Note: the PDK is modified. The flow below ran on ASAP7 with modified .lib files, in which the cells' delays, pin capacitances and power were randomly rescaled. The results are therefore not those of the original ASAP7. The other PDK files (.lef, .gds, wire RC) are unchanged.

### src/rtl/serial_add_seq.sv
// -----------------------------------------------------------------------------
// serial_add_seq
//
// Bit-serial sequencer around an external single-bit full-adder cell. It takes
// a WIDTH-bit addition request (a, b, cin) over a valid/ready handshake. It then
// feeds the cell one operand bit pair per cycle, LSB first, and keeps the ripple
// carry in a flip-flop between bits. It gathers the cell's sum bits and returns
// {cout, sum} = a + b + cin over a second valid/ready handshake.
//
// Ports
//   clk        clock, all state changes on the rising edge
//   rst_n      synchronous reset, ACTIVE-HIGH despite the name
//   ena        global enable; 0 freezes all state and blocks both handshakes
//   in_valid   request valid          in_ready   request ready (IDLE & ena & ~rst_n)
//   a, b, cin  operands, captured only on an accepted request
//   out_valid  result valid (DONE & ena)
//   out_ready  result consumer ready
//   sum, cout  registered result
//   busy       operation in flight (state != IDLE)
//   fa_a/fa_b/fa_cin  drive the full-adder cell (0 outside RUN)
//   fa_sum/fa_cout    outputs of the full-adder cell
// -----------------------------------------------------------------------------
module serial_add_seq #(
  parameter int WIDTH = 8
) (
  input  logic             clk,
  input  logic             rst_n,
  input  logic             ena,
  input  logic             in_valid,
  output logic             in_ready,
  input  logic [WIDTH-1:0] a,
  input  logic [WIDTH-1:0] b,
  input  logic             cin,
  output logic             out_valid,
  input  logic             out_ready,
  output logic [WIDTH-1:0] sum,
  output logic             cout,
  output logic             busy,
  output logic             fa_a,
  output logic             fa_b,
  output logic             fa_cin,
  input  logic             fa_sum,
  input  logic             fa_cout
);

  localparam int CNT_W = $clog2(WIDTH);

  typedef enum logic [1:0] {
    IDLE = 2'd0,
    RUN  = 2'd1,
    DONE = 2'd2
  } state_t;

  state_t           state;
  state_t           state_nxt;

  logic [WIDTH-1:0] a_sh;
  logic [WIDTH-1:0] b_sh;
  // Only the upper WIDTH-1 collected sum bits need storage: the newest bit
  // comes straight from the cell and the LSB would be shifted out anyway.
  logic [WIDTH-2:0] s_sh;
  logic [WIDTH-1:0] s_nxt;
  logic             carry_q;
  logic [CNT_W-1:0] cnt;
  logic             last_bit;
  logic             in_fire;
  logic             out_fire;

  assign last_bit = (cnt == CNT_W'(WIDTH - 1));
  assign in_fire  = in_valid & in_ready;
  assign out_fire = out_valid & out_ready;
  assign s_nxt    = {fa_sum, s_sh};

  // State register
  always_ff @(posedge clk) begin
    if (rst_n) begin
      state <= IDLE;
    end else if (ena) begin
      state <= state_nxt;
    end
  end

  // Next-state logic
  always_comb begin
    state_nxt = state;
    case (state)
      IDLE:    if (in_fire)  state_nxt = RUN;
      RUN:     if (last_bit) state_nxt = DONE;
      DONE:    if (out_fire) state_nxt = IDLE;
      default: state_nxt = IDLE;
    endcase
  end

  // Outputs
  always_comb begin
    in_ready  = (state == IDLE) & ena & ~rst_n;
    out_valid = (state == DONE) & ena;
    busy      = (state != IDLE);
    fa_a      = 1'b0;
    fa_b      = 1'b0;
    fa_cin    = 1'b0;
    if (state == RUN) begin
      fa_a   = a_sh[0];
      fa_b   = b_sh[0];
      fa_cin = carry_q;
    end
  end

  // Datapath: operand shifters, carry flop, sum collector and result register
  always_ff @(posedge clk) begin
    if (rst_n) begin
      a_sh    <= '0;
      b_sh    <= '0;
      s_sh    <= '0;
      carry_q <= 1'b0;
      cnt     <= '0;
      sum     <= '0;
      cout    <= 1'b0;
    end else if (ena) begin
      case (state)
        IDLE: begin
          if (in_fire) begin
            a_sh    <= a;
            b_sh    <= b;
            carry_q <= cin;
            cnt     <= '0;
            s_sh    <= '0;
          end
        end
        RUN: begin
          a_sh    <= {1'b0, a_sh[WIDTH-1:1]};
          b_sh    <= {1'b0, b_sh[WIDTH-1:1]};
          s_sh    <= s_nxt[WIDTH-1:1];
          carry_q <= fa_cout;
          cnt     <= cnt + 1'b1;
          if (last_bit) begin
            sum  <= s_nxt;
            cout <= fa_cout;
          end
        end
        default: ;
      endcase
    end
  end

endmodule

### config.mk
export PLATFORM = asap7
export DESIGN_NAME = serial_add_seq
export DESIGN_NICKNAME = d
export VERILOG_FILES = /design/src/rtl/serial_add_seq.sv
export SDC_FILE = /design/constraint.sdc
export NUM_CORES = 1
export LEC_CHECK = 0
export BUFFER_PORTS_ARGS = -buffer_cell BUFx2_ASAP7_75t_R
export CAP_MARGIN = 20
export CORE_UTILIZATION = 58
export CORNER = TC
export CTS_BUF_LIST = BUFx8_ASAP7_75t_R
export DETAILED_ROUTE_END_ITERATION = 8
export PLACE_DENSITY = 0.82
export SETUP_SLACK_MARGIN = 5.0
export SLEW_MARGIN = 5
export SYNTH_ARGS = -nofsm -noshare
export SYNTH_HDL_FRONTEND = slang
export SYNTH_SLANG_ARGS = --single-unit
export TC_NLDM_LIB_FILES = /design/modified/asap7sc7p5t_AO_RVT_TT_nldm_211120.lib /design/modified/asap7sc7p5t_INVBUF_RVT_TT_nldm_220122.lib /design/modified/asap7sc7p5t_OA_RVT_TT_nldm_211120.lib /design/modified/asap7sc7p5t_SIMPLE_RVT_TT_nldm_211120.lib /design/modified/asap7sc7p5t_SEQ_RVT_TT_nldm_220123.lib
### constraint.sdc
# times in ps, capacitances in fF
create_clock -name clk -period 440 [get_ports clk]
set_input_delay 44 -clock clk [delete_from_list [all_inputs] [get_ports clk]]
set_output_delay 44 -clock clk [all_outputs]
set_load 5 [all_outputs]
### asap7_excerpts/config.mk
# Some lines of asap7/config.mk
# A value set with ?= is a default, which the design's own settings replace.
export DONT_USE_CELLS          = *x1p*_ASAP7* *xp*_ASAP7*
export DONT_USE_CELLS          += SDF* ICG*
export IO_PLACER_H             ?= M4
export IO_PLACER_V             ?= M5
export MIN_ROUTING_LAYER       ?= M2
export MIN_CLK_ROUTING_LAYER   ?= M4
export MAX_ROUTING_LAYER       ?= M7
### asap7_excerpts/tech.lef
# Some lines of asap7/lef/asap7_tech_1x_201209.lef
LAYER M2
  TYPE ROUTING ;
  DIRECTION HORIZONTAL ;
  WIDTH 0.018 ;
  PITCH 0.045 0.036 ;
END M2
LAYER M3
  TYPE ROUTING ;
  DIRECTION VERTICAL ;
  PITCH 0.036 ;
  WIDTH 0.018 ;
END M3
LAYER M4
  TYPE ROUTING ;
  DIRECTION HORIZONTAL ;
  PITCH 0.048 ;
  WIDTH 0.024 ;
END M4
LAYER M5
  TYPE ROUTING ;
  DIRECTION VERTICAL ;
  PITCH 0.048 ;
  WIDTH 0.024 ;
END M5
LAYER M6
  TYPE ROUTING ;
  DIRECTION HORIZONTAL ;
  PITCH 0.064 ;
  WIDTH 0.032 ;
END M6
LAYER M7
  TYPE ROUTING ;
  DIRECTION VERTICAL ;
  PITCH 0.064 ;
  WIDTH 0.032 ;
  TYPE ROUTING ;
  DIRECTION VERTICAL ;
END M7
# Some lines of asap7/lef/asap7sc7p5t_28_R_1x_220121a.lef
SITE asap7sc7p5t
  CLASS CORE ;
  SIZE 0.054 BY 0.270 ;
END asap7sc7p5t
### asap7_excerpts/setRC.tcl
# Some lines of asap7/setRC.tcl
# Resistance in kohm and capacitance in fF, per um of wire. Final timing uses extracted values instead.
set_layer_rc -layer M2 -resistance 4.62311E-02 -capacitance 1.84542E-01
set_layer_rc -layer M3 -resistance 3.63251E-02 -capacitance 1.53955E-01
set_layer_rc -layer M4 -resistance 2.03083E-02 -capacitance 1.89434E-01
set_layer_rc -layer M5 -resistance 1.93005E-02 -capacitance 1.71593E-01
set_layer_rc -layer M6 -resistance 1.18619E-02 -capacitance 1.76146E-01
set_layer_rc -layer M7 -resistance 1.25311E-02 -capacitance 1.47030E-01
set_wire_rc -signal -resistance 3.23151E-02 -capacitance 1.73323E-01
set_wire_rc -clock -resistance 5.13971E-02 -capacitance 1.44549E-01
### asap7_excerpts/modified/cells.lib
/* Modified .lib (not the original ASAP7 values) */
/* An excerpt, not the whole library; the values are the modified ones that the flow read. It holds,
   for a selection of cell families, the type with the most total area after synthesis (run 1). Some
   cells of the worst setup path after layout (run 1) are included. Delay tables are given for some
   arcs of that path, cut to the rows and columns near its slews and loads. Further tables are
   examples, with their first few index points only. Units and nominal conditions, the same in each
   file, are given once. Other cells, attributes and tables are omitted. */
/* /design/modified/asap7sc7p5t_AO_RVT_TT_nldm_211120.lib (modified) */
library (asap7sc7p5t_AO_RVT_TT_nldm_211120) {
  delay_model : table_lookup;
  capacitive_load_unit (1,ff);
  leakage_power_unit : "1pW";
  time_unit : "1ps";
  voltage_unit : "1V";
  nom_voltage : 0.7;
  lu_table_template (delay_template_7x7_x1) {
    variable_1 : input_net_transition;
    variable_2 : total_output_net_capacitance;
  }
  power_lut_template (power_template_7x7_x1) {
    variable_1 : input_transition_time;
    variable_2 : total_output_net_capacitance;
  }
  cell (AOI211x1_ASAP7_75t_R) {
    area : 0.17496;
    leakage_power () {
      value : 208.496;
    }
    pin (Y) {
      direction : output;
      function : "(!A1 * !B * !C) + (!A2 * !B * !C)";
      max_capacitance : 46.08;
      timing () {
        related_pin : "A1";
        timing_sense : negative_unate;
        timing_type : combinational;
        cell_rise (delay_template_7x7_x1) {
          index_1 ("5, 10, 20");
          index_2 ("0.72, 1.44, 2.88");
          values ( \
            "26.7031, 35.1376, 51.9131", \
            "29.3221, 37.7794, 54.5848", \
            "33.6784, 42.2381, 59.0626" \
          );
        }
      }
      internal_power () {
        related_pin : "C";
        when : "(!A1 * !A2 * !B)";
        rise_power (power_template_7x7_x1) {
          index_1 ("5, 10, 20");
          index_2 ("0.72, 1.44");
          values ( \
            "0.162767, 0.164903", \
            "0.158786, 0.160847", \
            "0.155491, 0.157715" \
          );
        }
      }
    }
    pin (A1) {
      direction : input;
      capacitance : 0.804925;
    }
    pin (A2) {
      direction : input;
      capacitance : 0.886957;
    }
    pin (B) {
      direction : input;
      capacitance : 0.863059;
    }
    pin (C) {
      direction : input;
      capacitance : 0.944906;
    }
  }
}
/* /design/modified/asap7sc7p5t_INVBUF_RVT_TT_nldm_220122.lib (modified) */
library (asap7sc7p5t_INVBUF_RVT_TT_nldm_211120) {
  lu_table_template (delay_template_7x7_x1) {
    variable_1 : input_net_transition;
    variable_2 : total_output_net_capacitance;
  }
  cell (BUFx2_ASAP7_75t_R) {
    area : 0.0729;
    leakage_power () {
      value : 302.866;
    }
    pin (Y) {
      direction : output;
      function : "A";
      max_capacitance : 92.16;
    }
    pin (A) {
      direction : input;
      capacitance : 0.646478;
    }
  }
  cell (BUFx3_ASAP7_75t_R) {
    area : 0.08748;
    pin (Y) {
      direction : output;
      function : "A";
      max_capacitance : 92.16;
      timing () {
        related_pin : "A";
        timing_sense : positive_unate;
        timing_type : combinational;
        cell_fall (delay_template_7x7_x1) {
          index_1 ("10, 20, 40");
          index_2 ("2.88, 5.76, 11.52");
          values ( \
            "31.8779, 37.7016, 48.0441", \
            "37.5664, 43.3578, 53.438", \
            "47.3643, 53.3477, 63.7287" \
          );
        }
      }
    }
    pin (A) {
      direction : input;
      capacitance : 0.761804;
    }
  }
  cell (INVx1_ASAP7_75t_R) {
    area : 0.04374;
    leakage_power () {
      value : 60.3674;
    }
    pin (Y) {
      direction : output;
      function : "!A";
      max_capacitance : 46.08;
      timing () {
        related_pin : "A";
        timing_sense : negative_unate;
        timing_type : combinational;
        cell_fall (delay_template_7x7_x1) {
          index_1 ("40, 80");
          index_2 ("0.72, 1.44, 2.88, 5.76");
          values ( \
            "14.8613, 19.9613, 27.5332, 39.2549", \
            "19.4404, 26.564, 37.1802, 52.7996" \
          );
        }
      }
    }
    pin (A) {
      direction : input;
      capacitance : 0.632327;
    }
  }
}
/* /design/modified/asap7sc7p5t_OA_RVT_TT_nldm_211120.lib (modified) */
library (asap7sc7p5t_OA_RVT_TT_nldm_211120) {
  lu_table_template (delay_template_7x7_x1) {
    variable_1 : input_net_transition;
    variable_2 : total_output_net_capacitance;
  }
  power_lut_template (power_template_7x7_x1) {
    variable_1 : input_transition_time;
    variable_2 : total_output_net_capacitance;
  }
  cell (OA21x2_ASAP7_75t_R) {
    area : 0.10206;
    leakage_power () {
      value : 389.43;
    }
    pin (Y) {
      direction : output;
      function : "(A1 * B) + (A2 * B)";
      max_capacitance : 92.16;
      timing () {
        related_pin : "A1";
        timing_sense : positive_unate;
        timing_type : combinational;
        cell_rise (delay_template_7x7_x1) {
          index_1 ("5, 10");
          index_2 ("1.44, 2.88, 5.76");
          values ( \
            "42.4905, 49.9197, 62.8141", \
            "45.5542, 52.9783, 65.8568" \
          );
        }
      }
      internal_power () {
        related_pin : "B";
        when : "(!A1 * A2)";
        rise_power (power_template_7x7_x1) {
          index_1 ("5, 10, 20");
          index_2 ("1.44, 2.88, 5.76");
          values ( \
            "0.209391, 0.21951, 0.229776", \
            "0.204927, 0.214741, 0.225269", \
            "0.199882, 0.204426, 0.215861" \
          );
        }
      }
    }
    pin (A1) {
      direction : input;
      capacitance : 0.499216;
    }
    pin (A2) {
      direction : input;
      capacitance : 0.526402;
    }
    pin (B) {
      direction : input;
      capacitance : 0.515389;
    }
  }
}
/* /design/modified/asap7sc7p5t_SIMPLE_RVT_TT_nldm_211120.lib (modified) */
library (asap7sc7p5t_SIMPLE_RVT_TT_nldm_211120) {
  lu_table_template (delay_template_7x7_x1) {
    variable_1 : input_net_transition;
    variable_2 : total_output_net_capacitance;
  }
  cell (AND4x1_ASAP7_75t_R) {
    area : 0.10206;
    leakage_power () {
      value : 228.477;
    }
    pin (Y) {
      direction : output;
      function : "(A * B * C * D)";
      max_capacitance : 46.08;
      timing () {
        related_pin : "A";
        timing_sense : positive_unate;
        timing_type : combinational;
        cell_rise (delay_template_7x7_x1) {
          index_1 ("5, 10");
          index_2 ("0.72, 1.44");
          values ( \
            "29.8503, 34.5258", \
            "31.1297, 35.8452" \
          );
        }
      }
    }
    pin (A) {
      direction : input;
      capacitance : 0.606512;
    }
    pin (B) {
      direction : input;
      capacitance : 0.563571;
    }
    pin (C) {
      direction : input;
      capacitance : 0.56029;
    }
    pin (D) {
      direction : input;
      capacitance : 0.579135;
    }
  }
  cell (NAND2x1_ASAP7_75t_R) {
    area : 0.08748;
    leakage_power () {
      value : 174.26;
    }
    pin (Y) {
      direction : output;
      function : "(!A) + (!B)";
      max_capacitance : 46.08;
    }
    pin (A) {
      direction : input;
      capacitance : 0.861459;
    }
    pin (B) {
      direction : input;
      capacitance : 0.861588;
    }
  }
  cell (NAND2x2_ASAP7_75t_R) {
    area : 0.1458;
    pin (Y) {
      direction : output;
      function : "(!A) + (!B)";
      max_capacitance : 92.16;
      timing () {
        related_pin : "B";
        timing_sense : negative_unate;
        timing_type : combinational;
        cell_rise (delay_template_7x7_x1) {
          index_1 ("20, 40, 80");
          index_2 ("2.88, 5.76, 11.52, 23.04");
          values ( \
            "29.778, 40.1305, 60.4527, 100.988", \
            "39.8577, 52.9445, 73.9408, 114.109", \
            "54.3801, 72.0007, 98.5649, 140.582" \
          );
        }
      }
    }
    pin (A) {
      direction : input;
      capacitance : 1.67218;
    }
    pin (B) {
      direction : input;
      capacitance : 1.77438;
    }
  }
  cell (NOR2x1_ASAP7_75t_R) {
    area : 0.08748;
    leakage_power () {
      value : 173.153;
    }
    pin (Y) {
      direction : output;
      function : "(!A * !B)";
      max_capacitance : 46.08;
      timing () {
        related_pin : "B";
        timing_sense : negative_unate;
        timing_type : combinational;
        cell_fall (delay_template_7x7_x1) {
          index_1 ("40, 80, 160");
          index_2 ("0.72, 1.44");
          values ( \
            "18.334, 23.4893", \
            "24.2261, 31.1526", \
            "32.3702, 41.8217" \
          );
        }
      }
    }
    pin (A) {
      direction : input;
      capacitance : 1.07146;
    }
    pin (B) {
      direction : input;
      capacitance : 1.08838;
    }
  }
  cell (OR3x1_ASAP7_75t_R) {
    area : 0.08748;
    leakage_power () {
      value : 213.379;
    }
    pin (Y) {
      direction : output;
      function : "(A) + (B) + (C)";
      max_capacitance : 46.08;
      timing () {
        related_pin : "A";
        timing_sense : positive_unate;
        timing_type : combinational;
        cell_rise (delay_template_7x7_x1) {
          index_1 ("5, 10");
          index_2 ("0.72, 1.44, 2.88");
          values ( \
            "17.1631, 21.1108, 28.6131", \
            "19.3247, 23.265, 30.7791" \
          );
        }
      }
    }
    pin (A) {
      direction : input;
      capacitance : 0.786707;
    }
    pin (B) {
      direction : input;
      capacitance : 0.735572;
    }
    pin (C) {
      direction : input;
      capacitance : 0.735953;
    }
  }
}
/* /design/modified/asap7sc7p5t_SEQ_RVT_TT_nldm_220123.lib (modified) */
library (asap7sc7p5t_SEQ_RVT_TT_nldm_220123) {
  lu_table_template (delay_template_7x7) {
    variable_1 : input_net_transition;
    variable_2 : total_output_net_capacitance;
  }
  power_lut_template (passive_power_template_7x1) {
    variable_1 : input_transition_time;
  }
  cell (DFFHQNx1_ASAP7_75t_R) {
    area : 0.2916;
    leakage_power () {
      value : 402.04;
    }
    pin (QN) {
      direction : output;
      function : "IQN";
      max_capacitance : 46.08;
      timing () {
        related_pin : "CLK";
        timing_sense : non_unate;
        timing_type : rising_edge;
        cell_rise (delay_template_7x7) {
          index_1 ("10, 20, 40");
          index_2 ("2.88, 5.76");
          values ( \
            "82.3133, 100.143", \
            "86.68, 104.511", \
            "93.9277, 111.753" \
          );
        }
      }
    }
    pin (CLK) {
      direction : input;
      capacitance : 0.441504;
      internal_power () {
        when : "(!D * !QN)";
        fall_power (passive_power_template_7x1) {
          index_1 ("5, 10, 20");
          values ( \
            "0.602529, 0.598925, 0.592731" \
          );
        }
      }
    }
    pin (D) {
      direction : input;
      capacitance : 0.519704;
    }
    ff (IQN,IQNN) {
      clocked_on : "CLK";
      next_state : "!D";
    }
  }
}
Results with the modified .lib:
======== Word level (Yosys, flattened, before mapping) ========
Cells that the tools add are included.
word-level totals
  register bits ........................... 38
  bits of input ports ..................... 24
  output and inout port bits .............. 15
  word-level logic and storage cells ...... 44
cells by class
  add/sub/neg operators ................... 1
  equality and inequality tests ........... 6
  mux-type cells .......................... 17
  bitwise logic cells ..................... 6
  reduce and logical (&&, ||, !) cells .... 6
operators with widths
  cell                   number
  $pmux W8 S2            2
  $mux W8                2
  $pmux W7 S2            1
  $mux W7                1
  $mux W2                3
  $ne A2 B2 Y1 const B   3
  $pmux W2 S3            1
  $pmux W3 S2            1
  $reduce_and A3 Y1      2
  $and A1 B1 Y1          5
  $mux W1                4
  $reduce_and A4 Y1      1
  $reduce_bool A2 Y1     2
  $add A3 B1 Y3 const B  1
  $eq A3 B3 Y1 const B   1
  $mux W3                1
  $eq A2 B1 Y1 const B   1
  $eq A2 B2 Y1 const B   1
  $logic_not A2 Y1       1
  $pmux W1 S2            1
  $not A1 Y1             1

======== Longest topological paths before layout ========
Gate-level depths: netlist (run 1).
  depth in word-level cells ............... 6
  gate-level depth with buffers ........... 6
  gate-level depth less buffers ........... 4

======== Worst setup path after synthesis (run 1) ========
No wires, ideal clock.
  kind .................................... register -> register
  start ................................... register state[0]
  end ..................................... register cnt[1]
  library setup time ...................... 28.7 ps
  arrival time ............................ 329.4 ps
  required time ........................... 411.3 ps
  slack ................................... 81.8 ps
  cell stages (with the launch flop) ...... 6
  path buffers ............................ 1
  period minus slack after synthesis ...... 358.2 ps
  cells stage by stage .................... DFFHQNx1 > INVx1 > AO21x1 > BUFx3 > AOI21x1 > OA21x2
between the ends
  cells in the longest elaborated chain, start to end .. 6
  elaborated cells on any way between the ends .. 9
  classes of those cells .................. eq/ne: 2; mux: 1; bitwise: 3; reduce/logical: 3
ends and longest elaborated chain
  what                                line     source
  from (decl)                         54       state_t state;
  from (signal assigned)              79       state <= state_nxt;
  $logic_not A2 Y1                    96, 120
  $and A1 B1 Y1 (2 in a row)          96       in_ready = (state == IDLE) & ena & ~rst_n;
  $and A1 B1 Y1                       70       assign in_fire = in_valid & in_ready;
  $ne A2 B2 Y1 (no source line)       --
  $reduce_and A3 Y1 (no source line)  --
  to (signal assigned)                135      cnt <= cnt + 1'b1;
  to (decl)                           64       logic [CNT_W-1:0] cnt;
Several ways; a longest one is shown, not always the timed one.
A chain may end at the register's enable or synchronous reset.

======== Worst setup path after layout (run 1) ========
  start ................................... register state[0]
  end ..................................... output port fa_cin
between the ends
  cells in the longest elaborated chain, start to end .. 2
ends and longest elaborated chain
  what          line  source
  $eq A2 B1 Y1  102   if (state == RUN) begin
  $mux W1       102
  to (decl)     41    output logic fa_cin,
Every way passes these cells.

======== Use of the excerpt's cells after synthesis (run 1) ========
instances and area
  cell                           number  area of all instances (µm²)
  DFFHQNx1                       38      11.081
  OA21x2                         35      3.572
  AOI211x1                       16      2.799
  OR3x1                          16      1.400
  BUFx2                          17      1.239
  INVx1                          26      1.137
  NAND2x1                        10      0.875
  BUFx3                          9       0.787
  AND4x1                         4       0.408
  NOR2x1                         3       0.262
  NAND2x2                        1       0.146
  types not in the excerpt (15)  55      5.949
  all cells                      230     29.656

======== Worst setup path after layout (run 1), arc by arc ========
Loads are pin plus wire capacitance. Wire resistance can move a delay away from a plain table lookup.
start of the path
  kind .................................... register -> output
  launch clock arrival .................... 77.0 ps
arcs
  cell      timing arc  transitions   input wire delay (ps)  input slew (ps)  fanout  load capacitance (fF)  arc delay (ps)  output arrival (ps)
  DFFHQNx1  CLK -> QN   rise -> rise  0.0                    22.8             3       3.43                   90.9            167.9
  INVx1     A -> Y      rise -> fall  0.4                    57.1             2       1.50                   23.1            191.5
  BUFx3     A -> Y      fall -> fall  0.0                    26.0             8       7.45                   49.0            240.5
  NAND2x2   B -> Y      fall -> rise  0.8                    34.4             5       5.87                   49.6            290.9
  NOR2x1    B -> Y      rise -> fall  0.6                    85.5             1       0.80                   25.6            317.0
  BUFx2     A -> Y      fall -> fall  0.1                    27.1             1       5.13                   51.2            368.3
at the end point
  arrival time ............................ 368.9 ps
  required time ........................... 396.0 ps
  slack ................................... 27.1 ps

Results with the modified .lib:
==> flow_summary.json, run 1 <==
{
  "die_h_um": 9.15,
  "die_width_um": 9.15,
  "worstPathRequired_ps": 396,
  "syn_inst": 230,
  "core_um2": 49.7,
  "criticalPathCategory": "flip-flop to output port",
  "gp_congestion": 0.509,
  "outcome": "finished clean",
  "drt_iter0_markers": 34,
  "wire_per_inst_um": 1.67,
  "whs_ps": 22.2,
  "gr-total-overflow": 0,
  "tightestPinTransition_ps": 115,
  "cts_tree": "done",
  "fillers": 269,
  "syn_area_um2": 29.7,
  "nets": 281,
  "place_area_um2": 32.4,
  "timing.final.crit_share_pct": 93.8,
  "avgSynthCellArea_um2": 0.129,
  "syn_nets": 254,
  "crit_arrival_ps": 369,
  "dr.pass1.iters": 4,
  "yosysWarnings": 1,
  "m4WireLength_um": 37,
  "ant_nets": 0,
  "power.total_mw": 0.239,
  "seq_area_um2": 11.1,
  "drt-total-wl_um": 518,
  "grt_pass1_wl_um": 870,
  "clkSlewWorstSetupHoldPaths_ps": 23,
  "finClkSkew_ps": 3.59,
  "stdcell_area_um2": 33.9,
  "layout_commonest_cell": "BUFx2",
  "leakage_nw": 59.8,
  "rows": 26,
  "endpoint_kind": "output port",
  "dieArea_um2": 83.7,
  "multi_input_area_um2": 15.1,
  "setup_tns_ps": 0,
  "crit_fanout": 8,
  "finalCriticalPeriod_ps": 413,
  "yosysSeqAreaShare_pct": 37.4,
  "grt_max_degree": 23,
  "hold_class": "primary input to flip-flop",
  "initial_core_util_pct": 59.7,
  "clock_path_buffers": 2,
  "vias": 2070,
  "drive_gt1_share_pct": 43.0,
  "rsz0062_at_grt": "no",
  "cts_root_buf": "BUFx8",
  "grt_pass1_vias": 2051,
  "io_pins": 39,
  "routed-wl-m3_um": 246,
  "wl_m2_um": 202,
  "setup-violations-final": 0,
  "globalRouteTotalUtil_pct": 7.85,
  "ir_drop_mv": 1.99,
  "num_antenna_cells": 0,
  "max_freq_mhz": 2420,
  "synthToLayoutAreaGrowth_pct": 14.2,
  "cap_violations": 0,
  "hold_violations": 0,
  "ys_types": 26,
  "place_hpwl_um": 365,
  "insertion_delay_ps": 78,
  "rrSetupSlack_ps": 57,
  "numClockSinks": 38,
  "htreeDepth": 2,
  "via_per_inst": 6.68,
  "final_cell_mix": "BUFx2 (38), DFFHQNx1 (37), OA21x2 (35)",
  "drc": 0,
  "port_buffers": 38,
  "ys_seq_elements": 38,
  "drv_slew": 0,
  "power_density_nw_per_um2": 7050,
  "cts_buffers": 5,
  "startpoint_type": "flip-flop",
  "relSlewSlack_pct": 64.2
}
==> what timing repair did <==
| action | CTS | global route |
|---|---|---|
| hold buffers | 0 | 0 |
| gates resized for setup | 1 | 2 |
| setup buffers | 0 | 2 |
| cloned | 0 | 0 |
| setup endpoints to repair | 3 | 4 |
| endpoints found under the hold margin | 0 | 0 |
| pin swaps | 0 | 1 |
==> cells in the mapped netlist <==
| master | number | area, µm² |
|---|---|---|
| BUFx4f | 1 | 0.117 |
| AND3x1 | 2 | 0.175 |
| OR2x2 | 1 | 0.0875 |
| AND4x1 | 4 | 0.408 |
| AND5x1 | 1 | 0.117 |
| OR5x1 | 1 | 0.117 |
| BUFx6f | 1 | 0.146 |
| OA211x2 | 10 | 1.17 |
| INVx2 | 2 | 0.117 |
| AOI211x1 | 16 | 2.80 |
| BUFx3 | 9 | 0.787 |
| NAND2x1 | 10 | 0.875 |
| AOI21x1 | 12 | 1.40 |
| OA21x2 | 35 | 3.57 |
| OR4x1 | 7 | 0.714 |
| AND2x2 | 3 | 0.262 |
| OR3x1 | 16 | 1.40 |
| INVx1 | 26 | 1.14 |
| AO21x1 | 11 | 0.962 |
| BUFx2 | 17 | 1.24 |
| NAND2x2 | 1 | 0.146 |
| DFFHQNx1 | 38 | 11.1 |
| NOR3x1 | 1 | 0.160 |
| AND3x4 | 1 | 0.204 |
| AOI221x1 | 1 | 0.204 |
| NOR2x1 | 3 | 0.262 |
==> path summary, 6_finish.rpt <==
check | from | cells past startpoint | end
max reg2reg | state[0] | 5 | s_sh[2]
min | in_valid | 2 | state[0]
min reg2reg | cnt[2] | 1 | cnt[2]
max | state[0] | 5 | fa_cin
==> metal layers <==
metal | vias to the layer above | share of wire (%) | GRT usage, %
M2 | 1082 | 39 | 17.4
M6 | 0 | 0 | 0
M4 | 34 | 7.1 | 2.16
M5 | 0 | 6.0 | 3.90
M1 | 848 | - | -
M3 | 106 | 47 | 14.9
M7 | - | 0 | 0
==> sequential cells by signal (all words and copies together), names as in the netlist <==
signal / flops
cnt: 3
sum: 8
carry_q: 1
b_sh: 8
state: 2
cout: 1
s_sh: 7
a_sh: 8
==> power by group <==
group / total [mW] / internal (mW) / switching [mW] / leakage (nW)
registers: 0.115 / 0.112 / 0.00272 / 14.8
clock network: 0.0853 / 0.0494 / 0.0359 / 3.36
logic: 0.0385 / 0.0189 / 0.0196 / 41.7
==> metrics by stage <==
stage / cells / util [%] / setup WS, ps
after global placement: 300 / 65.3 / 56.9
after detailed placement: 300 / 65.3 / 50.7
after floorplan: 230 / - / 81.8
final: 310 / 68.2 / 27.1
after global routing: 310 / 68.2 / 12.4
after CTS: 308 / 67.8 / 3.88
==> final cells by class <==
class                           instances  area share [%]
Timing Repair Buffer                   48            10.9
Clock buffer                            6            3.10
Tap cell                               52            4.48
Sequential cell                        38            32.8
Multi-Input combinational cell        136            44.6
Inverter                               28            3.75
Clock inverter                          2           0.430
==> critical path, cell delays in order (launching register included) <==
cell and delay, ps:
DFFHQNx1 91, INVx1 23, BUFx3 49, NAND2x2 50, NOR2x1 26, BUFx2 51
==> logic make-up after synthesis <==
logic type	Yosys count	synth area share [%]
AOI/OAI and AO/OA	85	34.1
buffers and inverters	56	11.9
and+or+nand+nor	51	16.6
DFF	38	37.4
Note: power is estimated with default switching activity, not from simulation.
==> run 2, diff against run 1 <==
CELL_PAD_IN_SITES_DETAIL_PLACEMENT = 1   (was unset)
CELL_PAD_IN_SITES_GLOBAL_PLACEMENT = 2   (was unset)
CORE_UTILIZATION = 37   (was 58)
PLACE_DENSITY = 0.81   (was 0.82)
Results with the modified .lib:
==> flow_summary.json, run 2 (synthesis gave the netlist of run 1 again) <==
{
  "ant_nets": 0,
  "die_width_um": 11.0,
  "dieArea_um2": 120,
  "rrSetupSlack_ps": 48,
  "clkSlewWorstSetupHoldPaths_ps": 24,
  "setup-violations-final": 0,
  "wire_per_inst_um": 1.88,
  "endpoint_kind": "output port",
  "worst_r2r_path_depth": 5,
  "drt-total-wl_um": 605,
  "synthToLayoutAreaGrowth_pct": 14.4,
  "gp_congestion": 0.526,
  "gr-total-overflow": 0,
  "cts_buffers": 5,
  "worstPathRequired_ps": 396,
  "finClkSkew_ps": 3.24,
  "startpoint_type": "flip-flop",
  "finalCriticalPeriod_ps": 418,
  "drc": 0,
  "hold_depth": 2,
  "dr.pass1.iters": 2,
  "grt_pass1_vias": 2115,
  "crit_fanout": 13,
  "io_pins": 39,
  "timing.final.crit_share_pct": 94.9,
  "core_um2": 77.0,
  "max_freq_mhz": 2390,
  "grt_max_degree": 25,
  "globalRouteTotalUtil_pct": 6.47,
  "die_h_um": 11.0,
  "stdcell_area_um2": 33.9,
  "power_density_nw_per_um2": 6840,
  "drt_iter0_markers": 67,
  "hold_class": "primary input to flip-flop",
  "reg_top3": "a_sh: 8 flops, b_sh: 8 flops, sum: 8 flops",
  "place_area_um2": 32.8,
  "criticalPathCategory": "flip-flop to output port",
  "numClockSinks": 38,
  "tightestPinTransition_ps": 145,
  "num_antenna_cells": 0,
  "via_per_inst": 6.63,
  "vias": 2128,
  "drive_gt1_share_pct": 42.4,
  "final_cell_mix": "BUFx2 (38), DFFHQNx1 (37), OA21x2 (35)",
  "place_hpwl_um": 412,
  "initial_core_util_pct": 38.5,
  "cts_root_buf": "BUFx8",
  "rows": 32,
  "layout_commonest_cell": "BUFx2",
  "cts_tree": "done",
  "port_buffers": 38,
  "insertion_delay_ps": 79,
  "outcome": "finished clean",
  "nets": 280,
  "cap_violations": 0,
  "setup_tns_ps": 0,
  "crit_arrival_ps": 374,
  "cts_setup_buffers": 0,
  "drv_slew": 0,
  "hold_violations": 0,
  "relSlewSlack_pct": 54.7,
  "grt_pass1_wl_um": 1010,
  "leakage_nw": 59.2,
  "htreeDepth": 2,
  "ir_drop_mv": 1.75,
  "clock_path_buffers": 2,
  "rsz0062_at_grt": "no"
}
run 2: changes by cell type in the layout (fill, tap and decap cells not counted), sizes merged:
cell / delta
BUF: -2
INV: +1
run 2: path summary, 6_finish.rpt:
path,startpoint,endpoint
max,state[1],out_valid
min,in_valid,state[0]
max reg2reg,state[0],s_sh[4]
min reg2reg,cnt[2],cnt[2]
run 2: stage by stage:
stage / total power, mW / hold WS, ps / utilization, % / setup WS (ps) / cells
detailed placement: 0.158 / 110 / 42.7 / 42.9 / 313
global placement: 0.158 / 109 / 42.7 / 47.4 / 313
global route: 0.239 / 25.6 / 44.1 / 8.68 / 321
finish: 0.232 / 25.7 / 44.1 / 22.5 / 321
floorplan: 0.151 / 68.3 / - / 81.8 / 230
CTS: 0.234 / 24.8 / 44.1 / 8.26 / 321
run 2: final cells by class:
type                    count  area, µm²
fillers                   504       43.1
multi-input cells         136       15.0
flip-flops and latches     38       11.1
repair buffers             47       3.62
well taps                  64       1.87
inverters                  28       1.25
clock buffers               5      0.875
clock inverters             3      0.190
run 2: report_power, final:
group | switching, mW | internal (mW) | leakage, nW
clock network | 0.0371 | 0.0418 | 2.86
registers | 0.00258 | 0.112 | 14.8
logic | 0.0199 | 0.0183 | 41.5
total | 0.0595 | 0.172 | 59.2
run 2: worst max-delay path, stage by stage (launching register included):
cell and delay (ps):
DFFHQNx2 119, INVx2 29, BUFx3 58, AND3x1 39
BUFx2 46
run 2: what timing repair did:
action                                 4_1_cts  5_1_grt
hold buffers                                 0        0
endpoints found under the hold margin        0        0
gates resized for setup                      0        1
setup endpoints to repair                    0        4
run 2: per-layer routing:
layer / up-vias / track usage (%) / wire (µm)
M3: 88 / 12.1 / 289
M7: - / 0 / 0
M1: 846 / - / -
M5: 0 / 2.90 / 32
M6: 0 / 0 / 0
M2: 1164 / 14.6 / 250
M4: 30 / 2.09 / 33
==> run 3, diff against run 2 <==
==> constraint.sdc (replaced) <==
# times in ps, capacitances in fF
create_clock -name clk -period 440 [get_ports clk]
set_input_delay 88 -clock clk [delete_from_list [all_inputs] [get_ports clk]]
set_output_delay 88 -clock clk [all_outputs]
set_load 5 [all_outputs]
Results with the modified .lib:
==> flow_summary.json, run 3 (synthesis gave the netlist of run 1 again) <==
{
  "outcome": "finished clean",
  "dr.pass1.iters": 3,
  "startpoint_type": "flip-flop",
  "setup-violations-final": 0,
  "p_clk_share_pct": 35.4,
  "final_cell_mix": "BUFx2 (38), DFFHQNx1 (37), OA21x2 (35)",
  "routed-wl-m3_um": 284,
  "io_pins": 39,
  "drive_gt1_share_pct": 43.5,
  "setup_tns_ps": 0,
  "drc": 0,
  "pre_cts_ws_ps": 43.7,
  "reg_top3": "a_sh: 8 flops, b_sh: 8 flops, sum: 8 flops",
  "dieArea_um2": 120,
  "leakage_nw": 61.3,
  "power_density_nw_per_um2": 6920,
  "internal-power_mw": 0.180,
  "criticalPathCategory": "flip-flop to output port",
  "layout_commonest_cell": "BUFx2",
  "cts_tree": "done",
  "cap_violations": 0,
  "insertion_delay_ps": 78,
  "max_freq_mhz": 2380,
  "rows": 32,
  "relSlewSlack_pct": 64.1,
  "ir_drop_mv": 1.65,
  "finalCriticalPeriod_ps": 420,
  "finClkSkew_ps": 3.07,
  "initial_core_util_pct": 38.5,
  "cts_buffers": 5,
  "hold_class": "primary input to flip-flop",
  "clock_path_buffers": 2,
  "globalRouteTotalUtil_pct": 6.16,
  "endpoint_kind": "output port",
  "seq_area_um2": 11.1,
  "worstHoldStart": "in_valid",
  "cts_root_buf": "BUFx8",
  "multi_input_area_um2": 15.0,
  "crit_path_start": "state[1]",
  "m4WireLength_um": 31,
  "timing.final.crit_share_pct": 95.5,
  "fin_util_pct": 44.8,
  "wire_per_inst_um": 1.80,
  "seqPwrFrac_pct": 48.2,
  "htreeDepth": 2,
  "p_comb_share_pct": 16.5,
  "core_um2": 77.0,
  "fillers": 498,
  "grt_pass1_wl_um": 962,
  "r2r-start": "state[1]",
  "clkSlewWorstSetupHoldPaths_ps": 22,
  "port_buffers": 38,
  "nets": 285,
  "hold_violations": 0,
  "drt_iter0_markers": 60,
  "ant_nets": 0,
  "place_hpwl_um": 409,
  "die_width_um": 11.0,
  "wl_m2_um": 237,
  "num_antenna_cells": 0,
  "gr-total-overflow": 0,
  "grt_max_degree": 24,
  "drt-total-wl_um": 586,
  "grt_pass1_vias": 2076,
  "crit_arrival_ps": 332,
  "drv_slew": 0,
  "p_sw_share_pct": 24.3,
  "worstPathRequired_ps": 352,
  "crit_fanout": 5,
  "vias": 2132,
  "via_per_inst": 6.54,
  "tightestPinTransition_ps": 115,
  "synthToLayoutAreaGrowth_pct": 16.3,
  "numClockSinks": 38,
  "gp_congestion": 0.521,
  "cts_hold_buf": 0,
  "p_sw_mw": 0.0581,
  "power.total_mw": 0.239,
  "rsz0062_at_grt": "no",
  "timing.final.ws_setup_ps": 19.8,
  "die_h_um": 11.0
}
run 3: path summary, 6_finish.rpt:
check / to / slack (ps) / cells past startpoint
setup / recovery: fa_cin / 20 / 4
hold / removal: state[0] / 69 / 2
setup reg to reg: cnt[0] / 45 / 5
hold reg to reg: cnt[2] / 107 / 1
run 3: what timing repair did:
| item | CTS | global route |
|---|---|---|
| endpoints found under the hold margin | 0 | 0 |
| setup buffers | 4 | 0 |
| gates resized for setup | 3 | 0 |
| setup endpoints to repair | 4 | 0 |
run 3: area by class of cell:
| cell class | count | area share (%) |
|---|---|---|
| clock inverter | 2 | 0.296 |
| inverter | 28 | 3.72 |
| clock buffer | 6 | 3.04 |
| sequential | 38 | 32.2 |
| multi-input combinational | 136 | 43.6 |
| timing repair buffer | 52 | 11.8 |
| tap | 64 | 5.41 |
run 3: per-stage QoR:
stage | cells | hold WS [ps] | cell area (µm²)
after floorplan | 230 | 101 | 29.7
after global placement | 314 | 109 | 32.9
after detailed placement | 314 | 109 | 32.9
after CTS | 326 | 67.1 | 34.5
after global routing | 326 | 68.2 | 34.5
final | 326 | 68.7 | 34.5
run 3: power groups by stage:
stage | combinational [mW] | sequential [mW] | clock (mW)
final | 0.0393 | 0.115 | 0.0844
after detailed placement | 0.0389 | 0.120 | 0
after floorplan | 0.0314 | 0.119 | 0
after CTS | 0.0396 | 0.115 | 0.0849
after global placement | 0.0388 | 0.119 | 0
after global routing | 0.0413 | 0.115 | 0.0882
run 3: critical path, stage by stage, from the launching register on:
cell	delay, ps
DFFHQNx2	105
NAND2x1	37
BUFx3	48
NOR2x1	17
BUFx2	48
run 3: metal layers:
| metal | vias to the layer above | GRT usage, % | part of all wire (%) |
|---|---|---|---|
| M1 | 856 | - | - |
| M2 | 1154 | 14.0 | 40 |
| M3 | 88 | 11.5 | 48 |
| M4 | 34 | 1.66 | 5.3 |
| M5 | 0 | 2.90 | 5.5 |
| M6 | 0 | 0 | 0 |
| M7 | - | 0 | 0 |
